### src/rtl/div_pkg.sv
// Shared types and defaults for the sequential restoring divider.
package div_pkg;
  localparam int DW_DEF = 8;
  localparam int VW_DEF = 4;
  localparam int CW_DEF = $clog2(DW_DEF);

  typedef enum logic [1:0] {
    IDLE = 2'd0,
    CALC = 2'd1,
    DONE = 2'd2
  } state_e;
endpackage

### src/rtl/divider_seq_if.sv
// Start/done handshake and operand/result bus for divider_seq.
interface divider_seq_if #(
  parameter int DW = 8,
  parameter int VW = 4
);
  logic          start;
  logic [DW-1:0] dividend;
  logic [VW-1:0] divisor;
  logic [DW-1:0] quotient;
  logic [VW-1:0] remainder;
  logic          busy;
  logic          done;
  logic          dz;
  logic          chk_err;

  modport master (output start, dividend, divisor,
                  input  quotient, remainder, busy, done, dz, chk_err);
  modport slave  (input  start, dividend, divisor,
                  output quotient, remainder, busy, done, dz, chk_err);
endinterface

### src/rtl/divider_step.sv
// One combinational restoring-division iteration: shift in a dividend bit, trial subtract.
module divider_step #(
  parameter int VW = 4
) (
  input  logic [VW:0]   r_i,
  input  logic          bit_i,
  input  logic [VW-1:0] dvs_i,
  output logic [VW:0]   r_o,
  output logic          q_o
);
  logic [VW:0] r_sh;
  logic        unused_msb;

  // R stays below the divisor, so its top bit is always zero going in.
  assign unused_msb = r_i[VW];
  assign r_sh       = {r_i[VW-1:0], bit_i};
  assign q_o        = (r_sh >= {1'b0, dvs_i});
  assign r_o        = q_o ? (r_sh - {1'b0, dvs_i}) : r_sh;
endmodule

### src/rtl/divider_seq.sv
// Sequential restoring divider, one quotient bit per clock, start/done handshake.
// Optional result self-check enabled by defining DIVIDER_SELFCHECK_EN.
module divider_seq
  import div_pkg::*;
#(
  parameter int DW = DW_DEF,
  parameter int VW = VW_DEF
) (
  input  logic         clk,
  input  logic         rst_n,
  divider_seq_if.slave bus
);
  localparam int CW = $clog2(DW);

  state_e        state_q;
  logic [DW-1:0] dvd_q, q_q, quotient_q;
  logic [VW-1:0] dvs_q, remainder_q;
  logic [VW:0]   r_q, r_d;
  logic [CW-1:0] cnt_q;
  logic          done_q, dz_q, q_bit;
  logic [DW-1:0] q_d;

  divider_step #(.VW(VW)) u_step (
    .r_i   (r_q),
    .bit_i (dvd_q[DW-1]),
    .dvs_i (dvs_q),
    .r_o   (r_d),
    .q_o   (q_bit)
  );

  assign q_d = {q_q[DW-2:0], q_bit};

  always_ff @(posedge clk or negedge rst_n) begin
    if (!rst_n) begin
      state_q     <= IDLE;
      dvd_q       <= '0;
      dvs_q       <= '0;
      r_q         <= '0;
      q_q         <= '0;
      cnt_q       <= '0;
      quotient_q  <= '0;
      remainder_q <= '0;
      done_q      <= 1'b0;
      dz_q        <= 1'b0;
    end else begin
      done_q <= 1'b0;
      case (state_q)
        IDLE: if (bus.start) begin
          if (bus.divisor == '0) begin
            quotient_q  <= '1;
            remainder_q <= '0;
            dz_q        <= 1'b1;
            done_q      <= 1'b1;
            state_q     <= DONE;
          end else begin
            dvd_q   <= bus.dividend;
            dvs_q   <= bus.divisor;
            r_q     <= '0;
            q_q     <= '0;
            cnt_q   <= CW'(DW-1);
            dz_q    <= 1'b0;
            state_q <= CALC;
          end
        end
        CALC: begin
          r_q   <= r_d;
          dvd_q <= {dvd_q[DW-2:0], 1'b0};
          q_q   <= q_d;
          cnt_q <= cnt_q - CW'(1);
          // Last iteration: publish results straight from the step outputs.
          if (cnt_q == '0) begin
            quotient_q  <= q_d;
            remainder_q <= r_d[VW-1:0];
            done_q      <= 1'b1;
            state_q     <= DONE;
          end
        end
        DONE:    state_q <= IDLE;
        default: state_q <= IDLE;
      endcase
    end
  end

  assign bus.quotient  = quotient_q;
  assign bus.remainder = remainder_q;
  assign bus.busy      = (state_q != IDLE);
  assign bus.done      = done_q;
  assign bus.dz        = dz_q;

`ifdef DIVIDER_SELFCHECK_EN
  localparam int PW = DW + VW;
  logic [DW-1:0] dvd_cap_q;
  logic [PW-1:0] recon;
  logic          chk_fail, chk_err_q;

  assign recon    = PW'(quotient_q) * PW'(dvs_q) + PW'(remainder_q);
  assign chk_fail = (state_q == DONE) && !dz_q &&
                    ((recon != PW'(dvd_cap_q)) || (remainder_q >= dvs_q));

  always_ff @(posedge clk or negedge rst_n) begin
    if (!rst_n) begin
      dvd_cap_q <= '0;
      chk_err_q <= 1'b0;
    end else if (state_q == IDLE && bus.start) begin
      dvd_cap_q <= bus.dividend;
      chk_err_q <= 1'b0;
    end else if (chk_fail) begin
      chk_err_q <= 1'b1;
    end
  end

  assign bus.chk_err = chk_err_q;
`else
  assign bus.chk_err = 1'b0;
`endif
endmodule
### src/flat_wrapper.sv
// flat-port wrapper written by rule: the top's interface ports become plain ports
module divider_seq_flat import div_pkg::*;
#(
  parameter int DW = DW_DEF,
  parameter int VW = VW_DEF
)
  (clk, rst_n, bus_start, bus_dividend, bus_divisor, bus_quotient, bus_remainder, bus_busy, bus_done, bus_dz, bus_chk_err);
  divider_seq_if #(.DW(DW), .VW(VW)) bus_i ();
  input  logic clk;
  input  logic rst_n;
  input wire logic [$bits(bus_i.start)-1:0] bus_start;
  input wire logic [$bits(bus_i.dividend)-1:0] bus_dividend;
  input wire logic [$bits(bus_i.divisor)-1:0] bus_divisor;
  output wire logic [$bits(bus_i.quotient)-1:0] bus_quotient;
  output wire logic [$bits(bus_i.remainder)-1:0] bus_remainder;
  output wire logic [$bits(bus_i.busy)-1:0] bus_busy;
  output wire logic [$bits(bus_i.done)-1:0] bus_done;
  output wire logic [$bits(bus_i.dz)-1:0] bus_dz;
  output wire logic [$bits(bus_i.chk_err)-1:0] bus_chk_err;
  assign bus_i.start = bus_start;
  assign bus_i.dividend = bus_dividend;
  assign bus_i.divisor = bus_divisor;
  assign bus_quotient = bus_i.quotient;
  assign bus_remainder = bus_i.remainder;
  assign bus_busy = bus_i.busy;
  assign bus_done = bus_i.done;
  assign bus_dz = bus_i.dz;
  assign bus_chk_err = bus_i.chk_err;
  divider_seq #(.DW(DW), .VW(VW)) u_core (.clk(clk), .rst_n(rst_n), .bus(bus_i));
endmodule
### config.mk
export PLATFORM = ihp-sg13g2
export DESIGN_NAME = divider_seq_flat
export DESIGN_NICKNAME = d
export VERILOG_FILES = /design/src/rtl/div_pkg.sv /design/src/rtl/divider_seq_if.sv /design/src/rtl/divider_step.sv /design/src/rtl/divider_seq.sv /design/src/flat_wrapper.sv
export SDC_FILE = /design/constraint.sdc
export NUM_CORES = 1
export LEC_CHECK = 0
export BUFFER_PORTS_ARGS = -buffer_cell sg13g2_buf_2
export CAP_MARGIN = 20
export CELL_PAD_IN_SITES_DETAIL_PLACEMENT = 0
export CELL_PAD_IN_SITES_GLOBAL_PLACEMENT = 1
export CORE_MARGIN = 22
export CORE_UTILIZATION = 31
export DETAILED_ROUTE_END_ITERATION = 10
export GPL_TIMING_DRIVEN = 0
export PLACE_DENSITY_LB_ADDON = 0.1
export SLEW_MARGIN = 20
export SYNTH_ARGS = -nofsm -noshare
export SYNTH_HDL_FRONTEND = slang
export SYNTH_HIERARCHICAL = 1
export SYNTH_SLANG_ARGS = --single-unit
### constraint.sdc
create_clock -name clk -period 3.1 [get_ports clk]
set_input_delay 0.62 -clock clk [delete_from_list [all_inputs] [get_ports clk]]
set_output_delay 0.62 -clock clk [all_outputs]
set_load 0.02 [all_outputs]
After elaboration in Yosys (flattened, before gate mapping)

Cells that the tools add are included.

Output and inout bits: 16
Flip-flop bits (word level): 42
Word-level logic and storage cells: 58
Input bits: 15

$add $sub $neg: 2
Eq/ne operators: 5
Order comparisons: 1
Bitwise gates (word level): 1
Reductions and logical operators: 10
Mux-type cells: 29

Operators with widths:

| operator                                                            | count |
|---|---|
| 8-bit two-way mux                                                   | 5 |
| 8-bit case mux with 2 select lines                                  | 2 |
| 4-bit two-way mux                                                   | 6 |
| 4-bit case mux with 2 select lines                                  | 2 |
| 7-bit two-way mux                                                   | 2 |
| 7-bit case mux with 2 select lines                                  | 1 |
| 2-bit two-way mux                                                   | 3 |
| 3-bit two-way mux                                                   | 2 |
| 3-bit case mux with 2 select lines                                  | 1 |
| 3-bit AND reduction                                                 | 2 |
| 5-bit by 4-bit greater-or-equal comparator with 1-bit output        | 1 |
| 4-bit logical NOT                                                   | 1 |
| 2-bit by 1-bit != test with 1-bit output (second input constant)    | 2 |
| 2-bit != test (second input constant)                               | 2 |
| 2-bit case mux with 2 select lines                                  | 1 |
| 2-bit AND reduction                                                 | 2 |
| 4-bit AND reduction                                                 | 1 |
| 2-bit nonzero test                                                  | 2 |
| 4-bit subtractor                                                    | 1 |
| 3-bit logical NOT                                                   | 1 |
| 1-bit two-way mux                                                   | 3 |
| 3-bit by 1-bit subtractor with 3-bit output (second input constant) | 1 |
| 2-bit by 1-bit == test with 1-bit output (second input constant)    | 1 |
| 2-bit logical NOT                                                   | 1 |
| 2 further kinds                                                     | 2 |

Logic depth before layout (Yosys ltp)

Gate-level depths: netlist (run 1).

Depth after elaboration: 4
Gate-level depth with buffers: 8
Mapped depth without buffers: 7

By module

Netlist (run 1), hierarchy kept.

Modules (own cells, without submodules):

| module       | cells an instance | area each (um^2) | sequential area each (um^2) | instances |
|---|---|---|---|---|
| divider_seq  | 169               | 3421.7           | 2106.5                      | 1 |
| divider_step | 50                | 504.4            | 0.0                         | 1 |

Worst setup path before layout (run 1)

OpenSTA, ideal clock, no wires.

Kind: input-to-reg
Start: in bus_divisor[2]
End: reg u_core.quotient_q[0], in the netlist u_core/bus.quotient[0]
Buffers on the path: 2
Setup slack: 1.744 ns
Data arrival time: 1.238 ns
Data required time: 2.981 ns
Library setup time: 0.119 ns
Cell stages on the path: 5
Path through: nor4_2 a22oi_1 buf_4 buf_16 mux2_1

Word-level cells in the longest chain between the ends: 3

RTL lines:

| item                                               | line               | RTL |
|---|---|---|
| start, declared                                    | flat_wrapper.sv:13 | `input wire logic [$bits(bus_i.divisor)-1:0] bus_divisor;` |
| 4-bit logical NOT                                  | divider_seq.sv:49  | `if (bus.divisor == '0) begin` |
| 2-bit by 1-bit != test with 1-bit output (no line) | -                  |  |
| 4-bit AND reduction (no line)                      | -                  |  |
| end signal, assigned                               | divider_seq.sv:72  | `quotient_q <= q_d;` |
| end, declared                                      | divider_seq.sv:16  | `logic [DW-1:0] dvd_q, q_q, quotient_q;` |

Every way passes these cells.
A chain may end at the register's enable or synchronous reset.

Final worst setup path (run 1)

Start: reg u_core.r_q[0]
End: reg u_core.remainder_q[3], in the netlist u_core/bus.remainder[3]

Word-level cells in the longest chain between the ends: 4
Elaborated cells on any way between the ends: 5
Classes of those cells: 1 x add/sub; 1 x order compare; 3 x mux

RTL lines:

| item                                                                                             | line                                   | RTL |
|---|---|---|
| start, declared                                                                                  | divider_seq.sv:18                      | `logic [VW:0] r_q, r_d;` |
| start signal, assigned                                                                           | divider_seq.sv:66                      | `r_q <= r_d;` |
| 4-bit subtractor or 5-bit by 4-bit greater-or-equal comparator with 1-bit output (tied branches) | divider_step.sv:18, divider_step.sv:17 |  |
| 4-bit two-way mux *                                                                              | divider_step.sv:18                     | `assign r_o = q_o ? (r_sh - {1'b0, dvs_i}) : r_sh;` |
| via u_core.r_d[3]                                                                                | divider_seq.sv:18                      |  |
| 4-bit two-way mux *                                                                              | divider_seq.sv:71                      | `if (cnt_q == '0) begin` |
| 4-bit case mux with 2 select lines *                                                             | divider_seq.sv:47                      | `case (state_q)` |
| end signal, assigned                                                                             | divider_seq.sv:73                      | `remainder_q <= r_d[VW-1:0];` |
| end, declared                                                                                    | divider_seq.sv:17                      | `logic [VW-1:0] dvs_q, remainder_q;` |

Mark *: on every way through the listed nets, which the timed path passes. The rest lies on a longest branch. The select of a mux whose other input is x is not followed.

==> summary.txt, run 1 <==
crit path DAT = 1.84 ns
fin crit share = 55.27%
switching power = 0.0006157 W
# DRC = 0
Post-DP HPWL = 5.450 mm
crit end category = flop
Mapped Area = 0.003847 mm^2
Initial DRT Pass Iterations = 4
die area = 0.02415 mm^2
combinational cell fraction of total power = 34.9%
Static Leak = 501.5 nW
pwr dens = 493.0 mW/mm^2
critical path peak fanout = 8
critical path buffer and inverter count = 2
clk_skew = 0.004918 ns
Relative slew margins = 83.95%
Min Clock Period, post-route = 1.714 ns
Clk pwr share = 11.2%
Metal3 global-route usage = 7.197%
first-pass GRT wire length = 11.34 mm
Setup CP Type = reg -> reg
Metal4 usage = 0%
Final Hold Viols = 0
largest net degree at the start of global routing = 9
Metal2 usage = 10.48%
worst slew pin tran = 0.4024 ns
DRT iter0 DRCs = 69
total negative slack = 0 ns
cell family with most CP delay = compound AO/OA/AOI/OAI gates
crit-path max cell delay = 0.36 ns
area post-placement = 0.004233 mm^2
status = finished, final reports clean
die height = 155.4 um
row count = 29
total core area = 0.01215 mm^2
H-Tree Depth = 3
Worst IR Drop VDD = 2.269 mV
post_cts resized = 0
slowest cell on the critical path = a221oi_1
total CTS buffers = 9
unrepaired setup endpoints after global routing = false
GP Congestion = 0.4926
CTS Buffer Depth = 2
TAP cells = 0
switching share of power = 28.41%
final net count = 286
DR vias = 1,608
setup slack, reg-to-reg = 1.39 ns
Buffers on Ports = 29
Min-Delay Path Depth = 2
GRT Residual Overflow = 0
Die W = 155.4 um
Area Growth Syn to Fin = 14.29%
CP startpoint kind = flop
max-fanout violation count = 0
FMAX = 583.6 MHz
post-route antenna net violation count = 0
CTS tree = built
Ys Warns = 5
WL per Instance = 25.92 um
Avg Inst Size Synth = 17.97 um^2
Worst-Skew Late Latency = 0.24 ns
routed wire length = 7.129 mm
GRT Util Overall = 4.324%
ANT cells = 0
vias in the first global route = 1,777
Hold EP = u_core/q_q[6]
internal power = 0.001551 W
r2r startpoint = u_core/r_q[0]
Post-Syn Nets = 229
Slew Viols, Final = 0
# hold bufs at CTS = 0
Initial Utilization = 31.65%
hold crit path type = reg -> reg
number of antenna violations at the first check in global routing = 0
clock slew seen by the registers of the worst setup and hold paths = 0.05 ns
required time of the critical path = 3.22 ns
post-CTS setup buffers = 0
synthesized instance count = 214
share of cells above drive strength 1 = 19.64%
max-cap violations = 0
FILL cells = 808
via/cell ratio = 5.847
FF-to-FF path depth = 9
Final Util = 36.17%
hold path start = u_core/q_q[6]
I/O pin count = 31
# setup viols final = 0
clock sink count = 42
most used routing layer = Metal2
Reg power frac = 53.8%
crit-path cells = buf_8, buf_1, nor2b_2, a21oi_1, a221oi_1, xnor2_1, mux2_1, and2_1, mux2_2
Crit Reg-Reg Endpoint = u_core/bus.remainder[3]
Root Buffer = buf_4
Finished Cell Area = 0.004396 mm^2
==> how the worst max path moves through the flow <==
stage / start / endpoint / slack [ns] / cells after the start
3_3_place_gp: bus_divisor[2] / u_core/r_q[2] / 1.50 / 5
5_1_grt: u_core/r_q[0] / u_core/bus.remainder[3] / 1.29 / 9
6_report: u_core/r_q[0] / u_core/bus.remainder[3] / 1.39 / 9
2_1_floorplan: bus_divisor[2] / u_core/bus.quotient[0] / 1.74 / 5
3_5_place_dp: bus_divisor[2] / u_core/bus.quotient[6] / 1.28 / 7
4_1_cts: u_core/r_q[0] / u_core/bus.remainder[3] / 1.37 / 9
==> worst reg2reg max path, stage by stage, from the launching register on <==
cell and delay [ns]:
dfrbpq_1 0.21, buf_8 0.08, buf_1 0.14, nor2b_2 0.14, a21oi_1 0.07, a221oi_1 0.36, xnor2_1 0.19, mux2_1 0.19
and2_1 0.08, mux2_2 0.13
==> through the flow <==
step	std cells	hold slack (ns)	power [W]	worst slack (ns)
2_1_floorplan	214	0.2645	0.001709	1.744
3_3_place_gp	243	0.2793	0.001925	1.495
3_5_place_dp	260	0.2799	0.001947	1.279
4_1_cts	275	0.2920	0.002192	1.372
5_1_grt	275	0.3034	0.002312	1.291
6_report	275	0.2875	0.002167	1.386
==> state kept, by name, summed over array words and instances (netlist names) <==
signal                flops
u_core/r_q                4
u_core/dvd_q              8
u_core/bus.done           1
u_core/state_q            2
u_core/dvs_q              4
u_core/q_q                7
u_core/bus.remainder      4
u_core/bus.quotient       8
u_core/bus.dz             1
u_core/cnt_q              3
==> final cells by class <==
type                            instances  area [um^2]  share of cell area [%]
Timing Repair Buffer                   46        386.5                   8.791
Tie cell                                1        7.258                  0.1651
Clock buffer                            9        130.6                   2.972
Inverter                               21        114.3                   2.600
Sequential cell                        42         2058                   46.80
Buffer                                 11        174.2                   3.962
Clock inverter                          6        32.66                  0.7429
Multi-Input combinational cell        139         1493                   33.97
==> cells in the final DEF, fill, tap and decap left out, types with 2 or more instances in the layout <==
cell type / count
dfrbpq_1: 42
buf_2: 29
inv_1: 27
buf_1: 23
nand2_1: 16
mux2_1: 14
a21oi_1: 14
o21ai_1: 13
nand2b_1: 11
buf_4: 10
nor2_1: 10
nand3_1: 9
a22oi_1: 8
nor2b_1: 6
a21o_1: 6
nor3_1: 4
and2_1: 4
mux2_2: 4
or2_1: 3
buf_8: 3
nor2_2: 3
a221oi_1: 3
nor2b_2: 2
xnor2_1: 2
nand3b_1: 2
==> layer usage <==
layer	up-vias	routed length, um	part of all wire (%)
Metal1	874	-	-
Metal5	-	0	0
Metal2	730	3814	53
Metal3	4	3300	46
Metal4	0	13	0.18
==> power by group through the flow <==
| stage | combinational [W] | clock, W | sequential [W] |
|---|---|---|---|
| 2_1_floorplan | 0.000517 | 0 | 0.00119 |
| 3_3_place_gp | 0.000746 | 0 | 0.00118 |
| 3_5_place_dp | 0.000768 | 0 | 0.00118 |
| 4_1_cts | 0.000772 | 0.000250 | 0.00117 |
| 5_1_grt | 0.000845 | 0.000277 | 0.00119 |
| 6_report | 0.000757 | 0.000244 | 0.00117 |
No activity file was read; power rests on OpenSTA's default activity.
==> run 2: changes to the inputs <==
- clock period: 3.1 -> 1.69 ns (I/O delays scaled with it)
==> summary.txt, run 2 (synthesized netlist as in run 1, its figures left out) <==
Min-Delay Path Depth = 3
r2r startpoint = u_core/r_q[0]
pwr dens = 906.4 mW/mm^2
Final Power = 0.004000 W
required time of the critical path = 1.81 ns
Initial Utilization = 31.65%
clock sink count = 42
die area = 0.02415 mm^2
CTS Buffer Depth = 2
routed wl Metal4 = 31 um
worst slew pin tran = 0.2590 ns
hold crit path type = in -> reg
CTS tree = built
Relative slew margins = 89.67%
Worst IR Drop VDD = 4.161 mV
Worst-Skew Late Latency = 0.24 ns
fin crit share = 91.25%
via/cell ratio = 5.816
Die W = 155.4 um
final net count = 288
slowest cell on the critical path = dfrbpq_1
WHS = 0.2688 ns
max-cap violations = 0
GRT Residual Overflow = 0
FMAX = 648.5 MHz
status = finished, final reports clean
Slew Viols, Final = 0
post-route antenna net violation count = 0
WL per Instance = 25.82 um
unrepaired setup endpoints after global routing = false
number of antenna violations at the first check in global routing = 0
most common cell after layout, fill and taps aside = dfrbpq_1
post_cts resized = 0
clock slew seen by the registers of the worst setup and hold paths = 0.05 ns
critical path peak fanout = 8
Min Clock Period, post-route = 1.542 ns
crit-path max cell delay = 0.21 ns
crit end category = flop
CP startpoint kind = flop
hold path start = bus_dividend[0]
clk_skew = 0.005454 ns
largest net degree at the start of global routing = 9
routed wire length = 7.152 mm
total core area = 0.01215 mm^2
Root Buffer = buf_4
first-pass GRT wire length = 11.38 mm
vias in the first global route = 1,775
GRT Util Overall = 4.341%
GP Congestion = 0.4926
TAP cells = 0
DR vias = 1,611
Metal2 wire length = 3.808 mm
setup slack, reg-to-reg = 0.15 ns
Initial DRT Pass Iterations = 4
most used cells in the layout excluding fill and tap cells = dfrbpq_1 (42), buf_2 (30), inv_1 (27)
Buffers on Ports = 29
share of cells above drive strength 1 = 19.86%
H-Tree Depth = 3
Post-DP HPWL = 5.450 mm
die height = 155.4 um
# DRC = 0
Setup CP Type = reg -> reg
I/O pin count = 31
Crit path depth = 10
# setup viols final = 0
crit-path cells = buf_8, buf_1, nor2b_2, o21ai_1, a221oi_1, buf_2, xnor2_1, mux2_1, and2_1, mux2_2
FF-to-FF path depth = 10
ANT cells = 0
cell family with most CP delay = buffers and inverters
max-fanout violation count = 0
total CTS buffers = 9
DRT iter0 DRCs = 69
FILL cells = 810
Routed Metal3 length = 3.312 mm
Static Leak = 500.2 nW
critical path buffer and inverter count = 3
row count = 29
crit path DAT = 1.66 ns
Crit Reg-Reg Endpoint = u_core/bus.remainder[3]
Hold EP = u_core/dvd_q[0]
Final Hold Viols = 0
Area Growth Syn to Fin = 14.72%
run 2: changes by cell type in the layout (fill, tap and decap cells not counted):
cell / before / now
buf_1: 23 / 24
buf_2: 29 / 30
run 2: cell type report:
| type | count | area [um^2] | area share, % |
|---|---|---|---|
| flip-flops and latches | 42 | 2058 | 46.63 |
| clock buffers | 9 | 130.6 | 2.961 |
| repair buffers | 48 | 402.8 | 9.128 |
| tie cells | 1 | 7.258 | 0.1645 |
| inverters | 21 | 114.3 | 2.590 |
| clock inverters | 6 | 32.66 | 0.7401 |
| multi-input cells | 139 | 1493 | 33.84 |
| plain buffers | 11 | 174.2 | 3.947 |
run 2: worst min-delay path: cells and delay by family:
kind | cells | cell delay [ns]
AO/OA/AOI/OAI | 1 | 0.05
buffers and inverters | 1 | 0.06
AND/OR/NAND/NOR | 1 | 0.03
run 2: routing by layer:
layer	up-vias	global-route usage, %	share of wire, %
Metal2	728	10.56	53
Metal4	0	0	0.43
Metal5	-	0	0
Metal3	4	7.197	46
Metal1	879	-	-
run 2: worst max-delay path by stage:
stage / from / end
floorplan: u_core/r_q[0] / u_core/bus.remainder[3]
CTS: u_core/r_q[0] / u_core/bus.remainder[3]
detailed placement: u_core/r_q[0] / u_core/bus.remainder[3]
finish: u_core/r_q[0] / u_core/bus.remainder[3]
global route: u_core/r_q[0] / u_core/bus.remainder[3]
global placement: u_core/dvd_q[7] / u_core/bus.remainder[3]
run 2: repair_timing:
action,in CTS,in global routing
setup endpoints to repair,2,0
hold buffers,0,0
setup buffers,2,0
run 2: stage by stage:
stage	TNS (ns)	area, um^2	cells	setup slack, ns	util, %
global route	0	4413	277	0.04622	36.30
detailed placement	-0.01978	4233	260	-0.01978	34.83
CTS	0	4413	277	0.1388	36.30
floorplan	0	3847	214	0.3372	-
finish	0	4413	277	0.1479	36.30
global placement	0	4110	243	0.1485	33.81
run 2: power by group:
group	internal, W	switching [W]
registers	0.00194	0.000198
clock network	0.000206	0.000240
logic	0.000715	0.000698
total	0.00286	0.00114
==> run 3: changes to the inputs <==
- CELL_PAD_IN_SITES_DETAIL_PLACEMENT: 0 -> 1
==> summary.txt, run 3 (synthesized netlist as in run 1, its figures left out) <==
crit-path max cell delay = 0.21 ns
Die W = 155.4 um
FMAX = 637.8 MHz
Final Hold Viols = 0
hold crit path type = in -> reg
total CTS buffers = 9
pwr dens = 913.2 mW/mm^2
crit-path cells = buf_8, buf_1, nor2b_2, o21ai_1, a221oi_1, buf_2, xnor2_1, mux2_1, and2_1, mux2_2
vias in the first global route = 1,880
WHS = 0.2782 ns
setup slack, reg-to-reg = 0.12 ns
Finished Cell Area = 0.004427 mm^2
Area Growth Syn to Fin = 15.09%
clock sink count = 42
total core area = 0.01215 mm^2
routed wl Metal4 = 21 um
CP Launch Point = u_core/r_q[0]
most common cell after layout, fill and taps aside = dfrbpq_1
Buffers on Ports = 29
max-cap violations = 0
CP startpoint kind = flop
Initial Utilization = 31.65%
number of antenna violations at the first check in global routing = 0
worst slew pin tran = 0.2633 ns
Relative slew margins = 89.50%
Final Util = 36.42%
row count = 29
WL per Instance = 27.22 um
Root Buffer = buf_4
Crit Reg-Reg Endpoint = u_core/bus.remainder[3]
DRT iter0 DRCs = 45
GRT Util Overall = 4.536%
area post-placement = 0.004233 mm^2
TAP cells = 0
post-route antenna net violation count = 0
# hold bufs at CTS = 0
CP endpoint = u_core/bus.remainder[3]
die height = 155.4 um
Metal2 wire length = 4.183 mm
ANT cells = 0
via/cell ratio = 5.885
post_cts resized = 0
I/O pin count = 31
routed wire length = 7.594 mm
DR vias = 1,642
most used cells in the layout excluding fill and tap cells = dfrbpq_1 (42), buf_2 (30), inv_1 (27)
fin crit share = 92.77%
crit path DAT = 1.68 ns
Setup CP Type = reg -> reg
share of cells above drive strength 1 = 19.71%
Initial DRT Pass Iterations = 4
Min Clock Period, post-route = 1.568 ns
clock slew seen by the registers of the worst setup and hold paths = 0.05 ns
required time of the critical path = 1.80 ns
FF-to-FF path depth = 10
Worst IR Drop VDD = 5.268 mV
clk_skew = 0.009943 ns
Static Leak = 484.6 nW
max-fanout violation count = 0
Slew Viols, Final = 0
H-Tree Depth = 3
Post-DP HPWL = 5.663 mm
r2r startpoint = u_core/r_q[0]
status = finished, final reports clean
first-pass GRT wire length = 11.99 mm
Routed Metal3 length = 3.389 mm
final net count = 290
Worst-Skew Late Latency = 0.24 ns
CTS tree = built
slowest cell on the critical path = dfrbpq_1
die area = 0.02415 mm^2
largest net degree at the start of global routing = 9
# setup viols final = 0
GP Congestion = 0.4926
GRT Residual Overflow = 0
critical path peak fanout = 8
crit end category = flop
# DRC = 0
CTS Buffer Depth = 2
## run 3: layer usage
metal	part of all wire, %	up-vias	global-route usage, %
Metal1	-	884	-
Metal2	55	752	11.25
Metal3	45	6	7.358
Metal4	0.28	0	0
Metal5	0	-	0
## run 3: worst min-delay path by stage
| stage | start | to | slack [ns] | cells past startpoint |
|---|---|---|---|---|
| finish | bus_dividend[0] | u_core/dvd_q[0] | 0.28 | 3 |
| global route | bus_divisor[1] | u_core/dvs_q[1] | 0.28 | 2 |
| CTS | bus_dividend[0] | u_core/dvd_q[0] | 0.27 | 3 |
| detailed placement | u_core/q_q[6] | u_core/q_q[6] | 0.28 | 2 |
| global placement | u_core/q_q[6] | u_core/q_q[6] | 0.28 | 2 |
| floorplan | u_core/q_q[6] | u_core/q_q[6] | 0.26 | 2 |
## run 3: repair_timing
action                     CTS  global route
setup endpoints to repair    3             1
pin swaps                    1             0
setup buffers                1             3
## run 3: critical path, delay by kind of cell, from the launching register on
| family | cells | cell delay, ns |
|---|---|---|
| buffers and inverters | 3 | 0.36 |
| muxes | 2 | 0.31 |
| and+or+nand+nor | 2 | 0.22 |
| AOI/OAI and AO/OA | 2 | 0.22 |
| DFF | 1 | 0.21 |
| xor gates and xnor gates | 1 | 0.11 |
## run 3: report_power, final
group,switching [W],internal [W],total (W)
combinational,0.000719,0.000730,0.00145
sequential,0.000198,0.00194,0.00214
clock,0.000248,0.000207,0.000455
total,0.00116,0.00288,0.00404
## run 3: layout make-up
| class | count | area, um^2 |
|---|---|---|
| clock buffers | 9 | 130.6 |
| multi-input cells | 139 | 1493 |
| plain buffers | 11 | 174.2 |
| inverters | 21 | 114.3 |
| flip-flops and latches | 42 | 2058 |
| clock inverters | 6 | 32.66 |
| fillers | 862 | 7728 |
| repair buffers | 50 | 417.3 |
| tie cells | 1 | 7.258 |
## run 3: stage by stage
stage                     setup WS (ns)  total power (W)  instances     TNS (ns)
after floorplan                  0.3372         0.003135        214            0
after global placement           0.1485         0.003531        243            0
after detailed placement       -0.02916         0.003589        260     -0.03103
after CTS                        0.1228         0.004071        276            0
after global routing        -0.00004308         0.004317        279  -0.00004308
final                            0.1222         0.004043        279            0
